===== src/rtl/regbank_write_sequencer_pkg.sv =====
// Shared constants and FSM state encoding for the register-bank write sequencer.
package regbank_write_sequencer_pkg;

    localparam int REG_SEL_W = 3;
    localparam int DATA_W    = 16;

    typedef enum logic [1:0] {
        ST_IDLE  = 2'd0,
        ST_READ  = 2'd1,
        ST_EXEC  = 2'd2,
        ST_WRITE = 2'd3
    } state_t;

endpackage


===== src/rtl/regbank_write_sequencer_onehot_decoder.sv =====
// Index to one-hot decoder; output is all zeros when enable is low.
module onehot_decoder #(
    parameter int IN_W  = 3,
    parameter int OUT_W = 8
) (
    input  logic [IN_W-1:0]  idx,
    input  logic             enable,
    output logic [OUT_W-1:0] onehot
);

    // Set the single bit selected by idx when enabled.
    always_comb begin
        onehot = '0;
        for (int i = 0; i < OUT_W; i++) begin
            if (enable && (idx == IN_W'(i))) begin
                onehot[i] = 1'b1;
            end
        end
    end

endmodule


===== src/rtl/regbank_write_sequencer.sv =====
// Single-issue sequencer: reads two source registers, hands them to the ALU,
// waits for alu_done (bounded by TIMEOUT) and writes the result back to rd
// with a one-cycle one-hot enable pulse.
//
// Handshake: an instruction transfers on a rising edge where instr_valid and
// instr_ready are both high. instr_ready is high only in IDLE; while it is low
// the upstream holds its fields and the sequencer ignores them.
module regbank_write_sequencer
    import regbank_write_sequencer_pkg::*;
#(
    parameter int DATA_W  = 16,
    parameter int NREG    = 8,
    parameter int TIMEOUT = 15
) (
    input  logic                 clk,
    input  logic                 reset,
    input  logic                 instr_valid,
    output logic                 instr_ready,
    input  logic [REG_SEL_W-1:0] rd,
    input  logic [REG_SEL_W-1:0] rs0,
    input  logic [REG_SEL_W-1:0] rs1,
    input  logic [DATA_W-1:0]    Operand0,
    input  logic [DATA_W-1:0]    Operand1,
    output logic [REG_SEL_W-1:0] sel0,
    output logic [REG_SEL_W-1:0] sel1,
    output logic [DATA_W-1:0]    alu_a,
    output logic [DATA_W-1:0]    alu_b,
    output logic                 alu_start,
    input  logic                 alu_done,
    input  logic [DATA_W-1:0]    alu_result,
    output logic [DATA_W-1:0]    ALUresult,
    output logic [NREG-1:0]      en,
    output logic                 err_timeout,
    output logic [15:0]          wr_count,
    output state_t               fsm_state
);

    state_t               state;
    logic [REG_SEL_W-1:0] rd_q;
    logic [7:0]           tmo_cnt;
    logic                 wr_fire;
    logic [NREG-1:0]      en_next;

    // A write is launched only from EXEC when the ALU reports completion.
    assign wr_fire     = (state == ST_EXEC) && alu_done;
    assign instr_ready = (state == ST_IDLE);
    assign fsm_state   = state;

    onehot_decoder #(
        .IN_W  (REG_SEL_W),
        .OUT_W (NREG)
    ) u_dec (
        .idx    (rd_q),
        .enable (wr_fire),
        .onehot (en_next)
    );

    // Sequencer FSM with registered outputs; en is the registered decoder
    // output, so it is nonzero only in the WRITE cycle.
    always_ff @(posedge clk) begin
        if (reset) begin
            state       <= ST_IDLE;
            rd_q        <= '0;
            sel0        <= '0;
            sel1        <= '0;
            alu_a       <= '0;
            alu_b       <= '0;
            alu_start   <= 1'b0;
            ALUresult   <= '0;
            en          <= '0;
            err_timeout <= 1'b0;
            wr_count    <= '0;
            tmo_cnt     <= '0;
        end else begin
            alu_start   <= 1'b0;
            err_timeout <= 1'b0;
            en          <= en_next;
            case (state)
                ST_IDLE: begin
                    if (instr_valid) begin
                        rd_q  <= rd;
                        sel0  <= rs0;
                        sel1  <= rs1;
                        state <= ST_READ;
                    end
                end
                ST_READ: begin
                    // Bank has been driven from the registered sels for a full cycle.
                    alu_a     <= Operand0;
                    alu_b     <= Operand1;
                    alu_start <= 1'b1;
                    tmo_cnt   <= '0;
                    state     <= ST_EXEC;
                end
                ST_EXEC: begin
                    if (alu_done) begin
                        ALUresult <= alu_result;
                        state     <= ST_WRITE;
                    end else if (tmo_cnt == 8'(TIMEOUT - 1)) begin
                        // This is the TIMEOUT-th EXEC cycle without completion.
                        err_timeout <= 1'b1;
                        state       <= ST_IDLE;
                    end else begin
                        tmo_cnt <= tmo_cnt + 8'd1;
                    end
                end
                ST_WRITE: begin
                    wr_count <= wr_count + 16'd1;
                    state    <= ST_IDLE;
                end
                default: state <= ST_IDLE;
            endcase
        end
    end

endmodule


===== config.mk =====
export PLATFORM = ihp-sg13g2
export DESIGN_NAME = regbank_write_sequencer
export DESIGN_NICKNAME = d
export VERILOG_FILES = /design/src/rtl/regbank_write_sequencer_pkg.sv /design/src/rtl/regbank_write_sequencer_onehot_decoder.sv /design/src/rtl/regbank_write_sequencer.sv
export SDC_FILE = /design/constraint.sdc
export NUM_CORES = 1
export LEC_CHECK = 0
export BUFFER_PORTS_ARGS = -buffer_cell sg13g2_buf_2
export CORE_MARGIN = 22
export CORE_UTILIZATION = 55
export DETAILED_ROUTE_END_ITERATION = 10
export PLACE_DENSITY = 0.91
export SLEW_MARGIN = 15
export SYNTH_ARGS = -nofsm -noshare
export SYNTH_HDL_FRONTEND = slang
export SYNTH_SLANG_ARGS = --single-unit

===== constraint.sdc =====
create_clock -name clk -period 2.45 [get_ports clk]
set_input_delay 0.49 -clock clk [delete_from_list [all_inputs] [get_ports clk]]
set_output_delay 0.49 -clock clk [all_outputs]
set_load 0.05 [all_outputs]

; ---- Yosys cells after proc, flatten, opt, wreduce, memory -nomap -nowiden
; Index checks and enable logic that the tools add are counted.
; Widths: inputs -> output; s select.
[word_totals]
elab_cells = 64
in_bits = 61
regBits = 93
[classes]
mux = 17
bitwise = 1
reduce_logical = 17
add_sub_neg = 2
eq_ne = 15
[op_table]
columns = operator, count
row1 = $add 16x1->16 const B, 1
row2 = $mux 8, 2
row3 = $pmux 8 s2, 1
row4 = $eq 3x3->1 const B, 4
row5 = $mux 1, 10
row6 = $logic_and 1x1->1, 9
row7 = $add 8x1->8 const B, 1
row8 = $eq 8x4->1 const B, 1
row9 = $pmux 2 s4, 1
row10 = $eq 3x2->1 const B, 2
row11 = $mux 2, 3
row12 = $ne 2x2->1 const B, 3
row13 = $reduce_and 2->1, 3
row14 = $eq 2x2->1 const B, 2
row15 = $eq 3x1->1 const B, 1
row16 = $logic_not 3->1, 1
row17 = $ne 3x2->1 const B, 1
row18 = $reduce_and 3->1, 1
row19 = $reduce_or 3->1, 1
row20 = $eq 2x1->1 const B, 1
row21 = $logic_not 2->1, 1
row22 = $reduce_bool 2->1, 1
row23 = $not 1->1, 1

; ---- Depth between registers and ports, before layout
; Gate-level depths: netlist (run 1).
[logic_depth]
ltp_word = 4
ltp_mapped = 7
depth_no_buf = 5

; ---- By module
; A second synthesis (run 1) with hierarchy kept.
[unflattened]
hier_cells = 424
hier_area_um2 = 7386.4
[by_module_without_submodules]
columns = module, cells_each, area_each_um2, seq_area_each_um2, n_inst
row1 = regbank_write_sequencer, 411, 7266.6, 4556.0, 1
row2 = onehot_decoder, 13, 119.8, 0.0, 1

; ---- Worst setup path after synthesis (run 1)
; OpenSTA, ideal clock, no wires.
[synth_path]
path_type = register to register
start = register state[1], in the netlist fsm_state[1]
end = register sel0[0]
path_buffers = 2
setup_ps = 127
arrival_ps = 1232
required_ps = 2323
stages_incl_launch_ff = 7
path_slack_ps = 1092
cell_sequence = dfrbpq_1 > buf_8 > nor2_1 > and2_1 > buf_1 > nand2_1 > a21oi_1
[synth_via]
elab_chain_len = 2
[synth_lines]
columns = item, line_no
row1 = start: declaration, regbank_write_sequencer.sv:38  ; state_t state;
row2 = start signal: assignment, regbank_write_sequencer.sv:62  ; state <= ST_IDLE;
row3 = start signal: assignment, regbank_write_sequencer.sv:84  ; state <= ST_READ;
row4 = start signal: assignment, regbank_write_sequencer.sv:93  ; state <= ST_EXEC;
row5 = $logic_not 2->1, n/a
row6 = via instr_ready, regbank_write_sequencer.sv:18  ; output logic instr_ready,
row7 = $reduce_and 2->1 (no source line), n/a
row8 = end signal: assignment, regbank_write_sequencer.sv:82  ; sel0 <= rs0;
row9 = end: declaration, regbank_write_sequencer.sv:24  ; output logic [REG_SEL_W-1:0] sel0,
; The timed path passes the listed nets, and every way through them passes these cells.
; A chain may end at the register's enable or synchronous reset.

; ---- Worst setup path in the final report (run 1)
[layout_path]
start = register state[1], in the netlist fsm_state[1]
end = register alu_a[15]
[layout_via]
elab_chain_len = 1
[layout_lines]
columns = item, line_no
row1 = $eq 2x1->1, regbank_write_sequencer.sv:78  ; case (state)
row2 = end signal: assignment, regbank_write_sequencer.sv:89  ; alu_a <= Operand0;
row3 = end: declaration, regbank_write_sequencer.sv:26  ; output logic [DATA_W-1:0] alu_a,
; No other way between the ends.

==> results.py, run 1 <==
metrics = {
    "status": {
        "status": "finished with violations",
        "violations": "fanout limit",
    },
    "power_and_ir_drop": {
        "intPower_mw": 2.70,
        "net-switching-power_mw": 0.573,
        "p_clk_share_pct": 26.1,
        "vdd_drop_max_mv": 9.42,
        "fin_total_pwr_mw": 3.27,
        "power_density_mw_per_mm2": 336,
        "p_leak_nw": 263,
        "sw_frac_of_total_pct": 17.5,
        "combPwrFrac_pct": 8.6,
        "p_seq_share_pct": 65.4,
    },
    "final_layout": {
        "utilization_pct": 74.6,
        "layout_commonest_cell": "buf_2",
        "antenna_cells": 0,
        "final_cell_mix": "buf_2 (144), nand2_1 (124), dfrbpq_1 (93), tiehi (93), a21oi_1 (61)",
        "area_delta_synth_final_pct": 32.8,
        "drive_gt1_share_pct": 23.9,
        "instances_no_fill": 681,
        "final_cell_area_mm2": 0.00975,
        "finish.net_count": 741,
    },
    "synthesis": {
        "synth_top_area_share_pct": 62.0,
        "synth_top_area_cell": "dfrbpq_1",
        "synth.yosys.warnings": 1,
        "ys_seq_elements": 93,
        "ys_seq_area_share_pct": 62.0,
        "synthTopCellsByArea": "dfrbpq_1 (62%), nand2_1 (12%), a21oi_1 (7.5%)",
        "synth_cell_types": 25,
        "netlist_instances": 419,
        "syn_avg_cell_area_um2": 17.5,
        "synth.cell_area_mm2": 0.00734,
    },
    "floorplan": {
        "start_util_pct": 56.2,
        "fp-row-count": 30,
        "core_area_mm2": 0.0131,
        "fp.dieW_um": 160,
        "die_y_um": 160,
        "ioPinCount": 144,
        "fp.dieArea_mm2": 0.0255,
        "tap_cells": 0,
    },
    "timing": {
        "hold_viol_final": 0,
        "period_share_pct": 60.1,
        "timing.final.ws_setup_ps": 978,
        "min_period_ps": 1470,
        "setup-tns-final_ps": 0,
        "max-slew-margin-rel_pct": 86.0,
        "setup_viol": 0,
        "worst-slew-pin-transition_ps": 352,
        "grt_setup_unrepaired": "false",
        "drv_fanout": 1,
        "fin_hold_ws_ps": 299,
        "max_freq_ghz": 0.680,
        "fin_worst_skew_ps": 8.18,
        "final_max_slew_viol_count": 0,
    },
    "critical_path": {
        "end_kind": "register",
        "r2r_slack_ps": 980,
        "critPathKind": "reg -> reg",
        "cp-startpoint": "fsm_state[1]",
        "critical_path.max_fanout": 8,
        "r2r_start": "fsm_state[1]",
        "cp_data_required_time_ps": 2650,
        "reg2reg_depth": 7,
        "startpoint_type": "register",
        "crit_end": "alu_a[15]",
        "cp_data_arrival_time_ps": 1670,
        "r2r-end": "alu_a[15]",
    },
    "clock_tree": {
        "cts_max_path_buffers": 2,
        "post-cts-setup-buffer-count": 0,
        "h-tree-depth": 4,
        "cts_tree": "done",
        "ctsHoldBuffers": 0,
        "clock_sinks": 93,
        "cts_resized": 0,
        "cts-root-buf": "buf_4",
        "cts_made_buffers": 17,
        "clk_pin_slew_ps": 40,
        "insertion_delay_ps": 330,
    },
    "min_path": {
        "whs_path_depth": 2,
        "hold_path_class": "reg -> reg",
    },
    "grt": {
        "grt_use_total_pct": 8.59,
        "antenna_found_initial": 0,
        "grt_pass1_wl_um": 24600,
        "grt_max_degree": 17,
        "gr-total-overflow": 0,
        "grt_pass1_vias": 3582,
    },
    "placed_design": {
        "placed_area_mm2": 0.00934,
        "place_ws_ps": 986,
        "io_buffers": 143,
        "dp.cells": 661,
        "dp_hpwl_um": 13300,
        "routabilityCongestion": 0.578,
    },
    "routing": {
        "routedLengthmetal2_um": 9150,
        "totalWireLength_um": 16100,
        "routed_via_density": 5.29,
        "ant_nets": 0,
        "drt_iter0_drc": 231,
        "drcViolationCount": 0,
        "post_drt_wl_per_cell_um": 23.7,
        "route.metal4.wl_um": 541,
        "vias": 3602,
        "firstDrtPassIters": 4,
        "wl_metal3_um": 6410,
    },
    "run": {
        "maxCapViolCount": 0,
    },
}
## area by class of cell
| class | instances | area (um2) |
|---|---|---|
| clock buffers | 17 | 392 |
| clock inverters | 3 | 16.3 |
| fillers | 577 | 3310 |
| inverters | 6 | 32.7 |
| multi-input cells | 294 | 2550 |
| flip-flops and latches | 93 | 4560 |
| tie cells | 93 | 675 |
| repair buffers | 175 | 1530 |
## Yosys cell counts
| cell | n |
|---|---|
| nand2_1 | 124 |
| dfrbpq_1 | 93 |
| a21oi_1 | 61 |
| nor2_1 | 30 |
| buf_1 | 22 |
| nor3_1 | 16 |
| nand3_1 | 14 |
| xor2_1 | 11 |
| xnor2_1 | 10 |
| inv_1 | 6 |
| nand4_1 | 5 |
| nor2b_1 | 4 |
| and2_1 | 3 |
| nand2b_1 | 3 |
| o21ai_1 | 3 |
| and3_1 | 2 |
| buf_2 | 2 |
| nand3b_1 | 2 |
| nor4_1 | 2 |
| a22oi_1 | 1 |
| buf_8 | 1 |
| nor4_2 | 1 |
| or2_1 | 1 |
| or2_2 | 1 |
| tiehi | 1 |
## worst max-delay path: stages, from the launching register on
cell      delay [ps]
dfrbpq_1         230
buf_1            170
nand2b_1         170
buf_1            180
buf_1            190
buf_1            190
nand2_1          100
a21oi_1          110
## cells by family (layout without fill, tap and decap cells)
group,Yosys count,in the layout,share of synthesized area [%]
buffers and inverters,31,201,3.19
AO/OA/AOI/OAI,65,65,8.05
flip-flops,93,93,62.0
XOR/XNOR,21,21,4.15
AND/OR/NAND/NOR,208,208,22.5
other,1,93,0.0988
## power by group through the flow
stage               combinational (mW)  sequential [mW]  clock (mW)
global route                     0.306             2.14       0.924
finish                           0.281             2.14       0.853
detailed placement               0.278             2.16           0
floorplan                       0.0996             2.23           0
global placement                 0.270             2.16           0
CTS                              0.279             2.14       0.871
## per-layer routing
metal,track usage [%],part of all wire [%]
Metal2,23.7,57
Metal3,11.9,40
Metal4,0.284,3.4
Metal5,0,0.12
## worst min-delay path by stage
stage                  startpoint             to  slack, ps
finish                  alu_a[11]      alu_a[11]        300
global route         Operand1[12]      alu_b[12]        290
CTS                 ALUresult[15]  ALUresult[15]        300
detailed placement  ALUresult[15]  ALUresult[15]        290
global placement        alu_b[11]      alu_b[11]        290
floorplan                 rd_q[0]          en[6]        290
## sequential cells by signal, indices dropped and copies added (netlist names)
register and flops:
ALUresult 16, alu_a 16, alu_b 16, alu_start 1, en 8, err_timeout 1, fsm_state 2, rd_q 3
sel0 3, sel1 3, tmo_cnt 8, wr_count 16
Power figures use the tool's default switching activity.
==> inputs of run 2 (changes only) <==
--- a/config.mk
+++ b/config.mk
@@ -5,11 +5,12 @@
 export SDC_FILE = /design/constraint.sdc
 export NUM_CORES = 1
 export LEC_CHECK = 0
+export ABC_AREA = 1
 export BUFFER_PORTS_ARGS = -buffer_cell sg13g2_buf_2
 export CORE_MARGIN = 22
-export CORE_UTILIZATION = 55
+export CORE_UTILIZATION = 51
 export DETAILED_ROUTE_END_ITERATION = 10
-export PLACE_DENSITY = 0.91
+export PLACE_DENSITY = 0.86
 export SLEW_MARGIN = 15
 export SYNTH_ARGS = -nofsm -noshare
 export SYNTH_HDL_FRONTEND = slang
==> constraint.sdc (replaced) <==
create_clock -name clk -period 1.4 [get_ports clk]
set_input_delay 0.28 -clock clk [delete_from_list [all_inputs] [get_ports clk]]
set_output_delay 0.28 -clock clk [all_outputs]
set_load 0.05 [all_outputs]
==> run 2 against run 1 <==
  * The run still ends with fanout limit unresolved
  * Clock skew increased by 1.3 ps
  * Sequential cell count unchanged
  * Cell count grew 3.7%
  * Largest cell class unchanged
  * Highest routed layer is now Metal4
==> results.py, run 2 <==
metrics = {
    "status": {
        "status": "finished with violations",
        "violations": "fanout limit",
    },
    "clock_tree": {
        "cts-root-buf": "buf_4",
        "cts_made_buffers": 17,
        "ctsHoldBuffers": 0,
        "cts_max_path_buffers": 2,
        "h-tree-depth": 4,
        "clock_sinks": 93,
        "cts_tree": "done",
        "clk_pin_slew_ps": 30,
        "insertion_delay_ps": 340,
    },
    "power_and_ir_drop": {
        "vdd_drop_max_mv": 11.2,
        "p_leak_nw": 312,
        "power_density_mw_per_mm2": 666,
        "fin_total_pwr_mw": 6.50,
    },
    "synthesis": {
        "yosysMostFrequentCell": "dfrbpq_1",
        "synth_top_area_share_pct": 63.9,
        "synth_top_area_cell": "dfrbpq_1",
        "synth_cell_types": 19,
        "synth.yosys.warnings": 1,
        "syn_avg_cell_area_um2": 16.9,
        "synth.cell_area_mm2": 0.00713,
        "ys_seq_area_share_pct": 63.9,
        "synth_common_cells": "dfrbpq_1 (93), inv_1 (81), o21ai_1 (59), nand2_1 (45), nor2_1 (35)",
        "ys.flop_type": "dfrbpq_1",
        "synthTopCellsByArea": "dfrbpq_1 (64%), o21ai_1 (7.5%), inv_1 (6.2%)",
        "netlist_instances": 422,
        "ys_seq_elements": 93,
    },
    "routing": {
        "highest_layer": "Metal4",
        "drcViolationCount": 0,
        "route.metal4.wl_um": 141,
        "post_drt_wl_per_cell_um": 21.5,
        "ant_nets": 0,
        "vias": 3443,
        "routed_via_density": 4.88,
        "routedLengthmetal2_um": 8440,
        "drt_iter0_drc": 199,
        "totalWireLength_um": 15200,
        "wl_metal3_um": 6610,
        "firstDrtPassIters": 4,
    },
    "floorplan": {
        "fp.dieArea_mm2": 0.0263,
        "fp-row-count": 31,
        "fp.dieW_um": 162,
        "ioPinCount": 144,
        "tap_cells": 0,
        "start_util_pct": 51.5,
        "core_area_mm2": 0.0138,
        "die_y_um": 162,
    },
    "timing": {
        "min_period_ps": 1350,
        "fin_worst_skew_ps": 9.48,
        "period_share_pct": 96.3,
        "final_max_slew_viol_count": 0,
        "setup_viol": 0,
        "setup-tns-final_ps": 0,
        "max_freq_ghz": 0.742,
        "grt_setup_unrepaired": "true",
        "worst-slew-pin-transition_ps": 314,
        "drv_fanout": 1,
        "timing.final.ws_setup_ps": 52.1,
        "fin_hold_ws_ps": 82.5,
        "max-slew-margin-rel_pct": 87.5,
        "hold_viol_final": 0,
    },
    "critical_path": {
        "startpoint_type": "register",
        "cp_data_required_time_ps": 1610,
        "cp_data_arrival_time_ps": 1560,
        "critPathKind": "reg -> reg",
        "end_kind": "register",
        "critical_path.max_fanout": 3,
    },
    "placed_design": {
        "routabilityCongestion": 0.563,
        "dp_hpwl_um": 12400,
        "place_ws_ps": 82.2,
        "dp.cells": 673,
        "placed_area_mm2": 0.00924,
        "io_buffers": 143,
    },
    "final_layout": {
        "utilization_pct": 70.6,
        "final_cell_mix": "buf_2 (145), tiehi (93), dfrbpq_1 (87), inv_1 (83), o21ai_1 (59)",
        "antenna_cells": 0,
        "instances_no_fill": 706,
        "finish.net_count": 755,
        "layout_commonest_cell": "buf_2",
        "drive_gt1_share_pct": 25.6,
        "final_cell_area_mm2": 0.00977,
        "area_delta_synth_final_pct": 37.0,
    },
    "grt": {
        "grt_pass1_vias": 3617,
        "grt_use_total_pct": 7.89,
        "grt_max_degree": 17,
        "grt_pass1_wl_um": 23500,
        "gr-total-overflow": 0,
        "antenna_found_initial": 0,
    },
    "min_path": {
        "hold_path_class": "in -> reg",
    },
    "run": {
        "maxCapViolCount": 0,
    },
}
==> run 2: cell count changes after synthesis, sizes merged, moves of 11 or more <==
cell / previous run / this run
a21oi: 61 / 27
inv: 6 / 82
nand2: 124 / 47
o21ai: 3 / 59
nor3: 16 / 29
xor2: 11 / 0
==> run 2: power by group <==
group          total [mW]  internal, mW  switching (mW)
combinational       0.924         0.261           0.663
clock                1.62         0.955           0.661
sequential           3.96          3.88          0.0780
==> run 2: path summary, 6_finish.rpt <==
check	to	depth (start not counted)	slack, ps	start
hold reg to reg	sel0[2]	2	290	sel0[2]
hold / removal	err_timeout	2	80	alu_done
setup / recovery	wr_count[15]	9	50	wr_count[1]
setup reg to reg	wr_count[15]	9	50	wr_count[1]
==> run 2: critical path, stage by stage, from the launching register on <==
cell,delay (ps)
dfrbpq_2,200
nand2_2,70
nor3_2,110
nand4_1,190
nor3_2,110
nand3_1,150
nor3_2,110
nand3_1,140
nand2b_2,50
nor2b_2,100
==> run 2: repair_timing <==
item / CTS / global route
setup endpoints to repair: 0 / 3
resized for setup: 0 / 3
setup buffers: 0 / 2
==> run 2: per-layer routing <==
layer / global-route usage, % / vias up
Metal3: 12.3 / 42
Metal5: 0 / -
Metal2: 20.1 / 1511
Metal1: - / 1890
Metal4: 0 / 0
==> run 2: cell families (layout without fill, tap and decap cells) <==
kind of cell / count (synthesis) / after routing / synth area share [%]
compound gates: 86 / 86 / 10.9
buf+inv: 100 / 292 / 8.12
other cells: 1 / 93 / 0.102
flops: 93 / 93 / 63.9
simple gates: 142 / 142 / 16.9
==> run 2: layout make-up <==
type | count | area, um2
Timing Repair Buffer | 179 | 1580
Inverter | 82 | 450
Fill cell | 651 | 4070
Clock buffer | 28 | 472
Tie cell | 93 | 675
Sequential cell | 93 | 4570
Clock inverter | 3 | 16.3
Multi-Input combinational cell | 228 | 2010
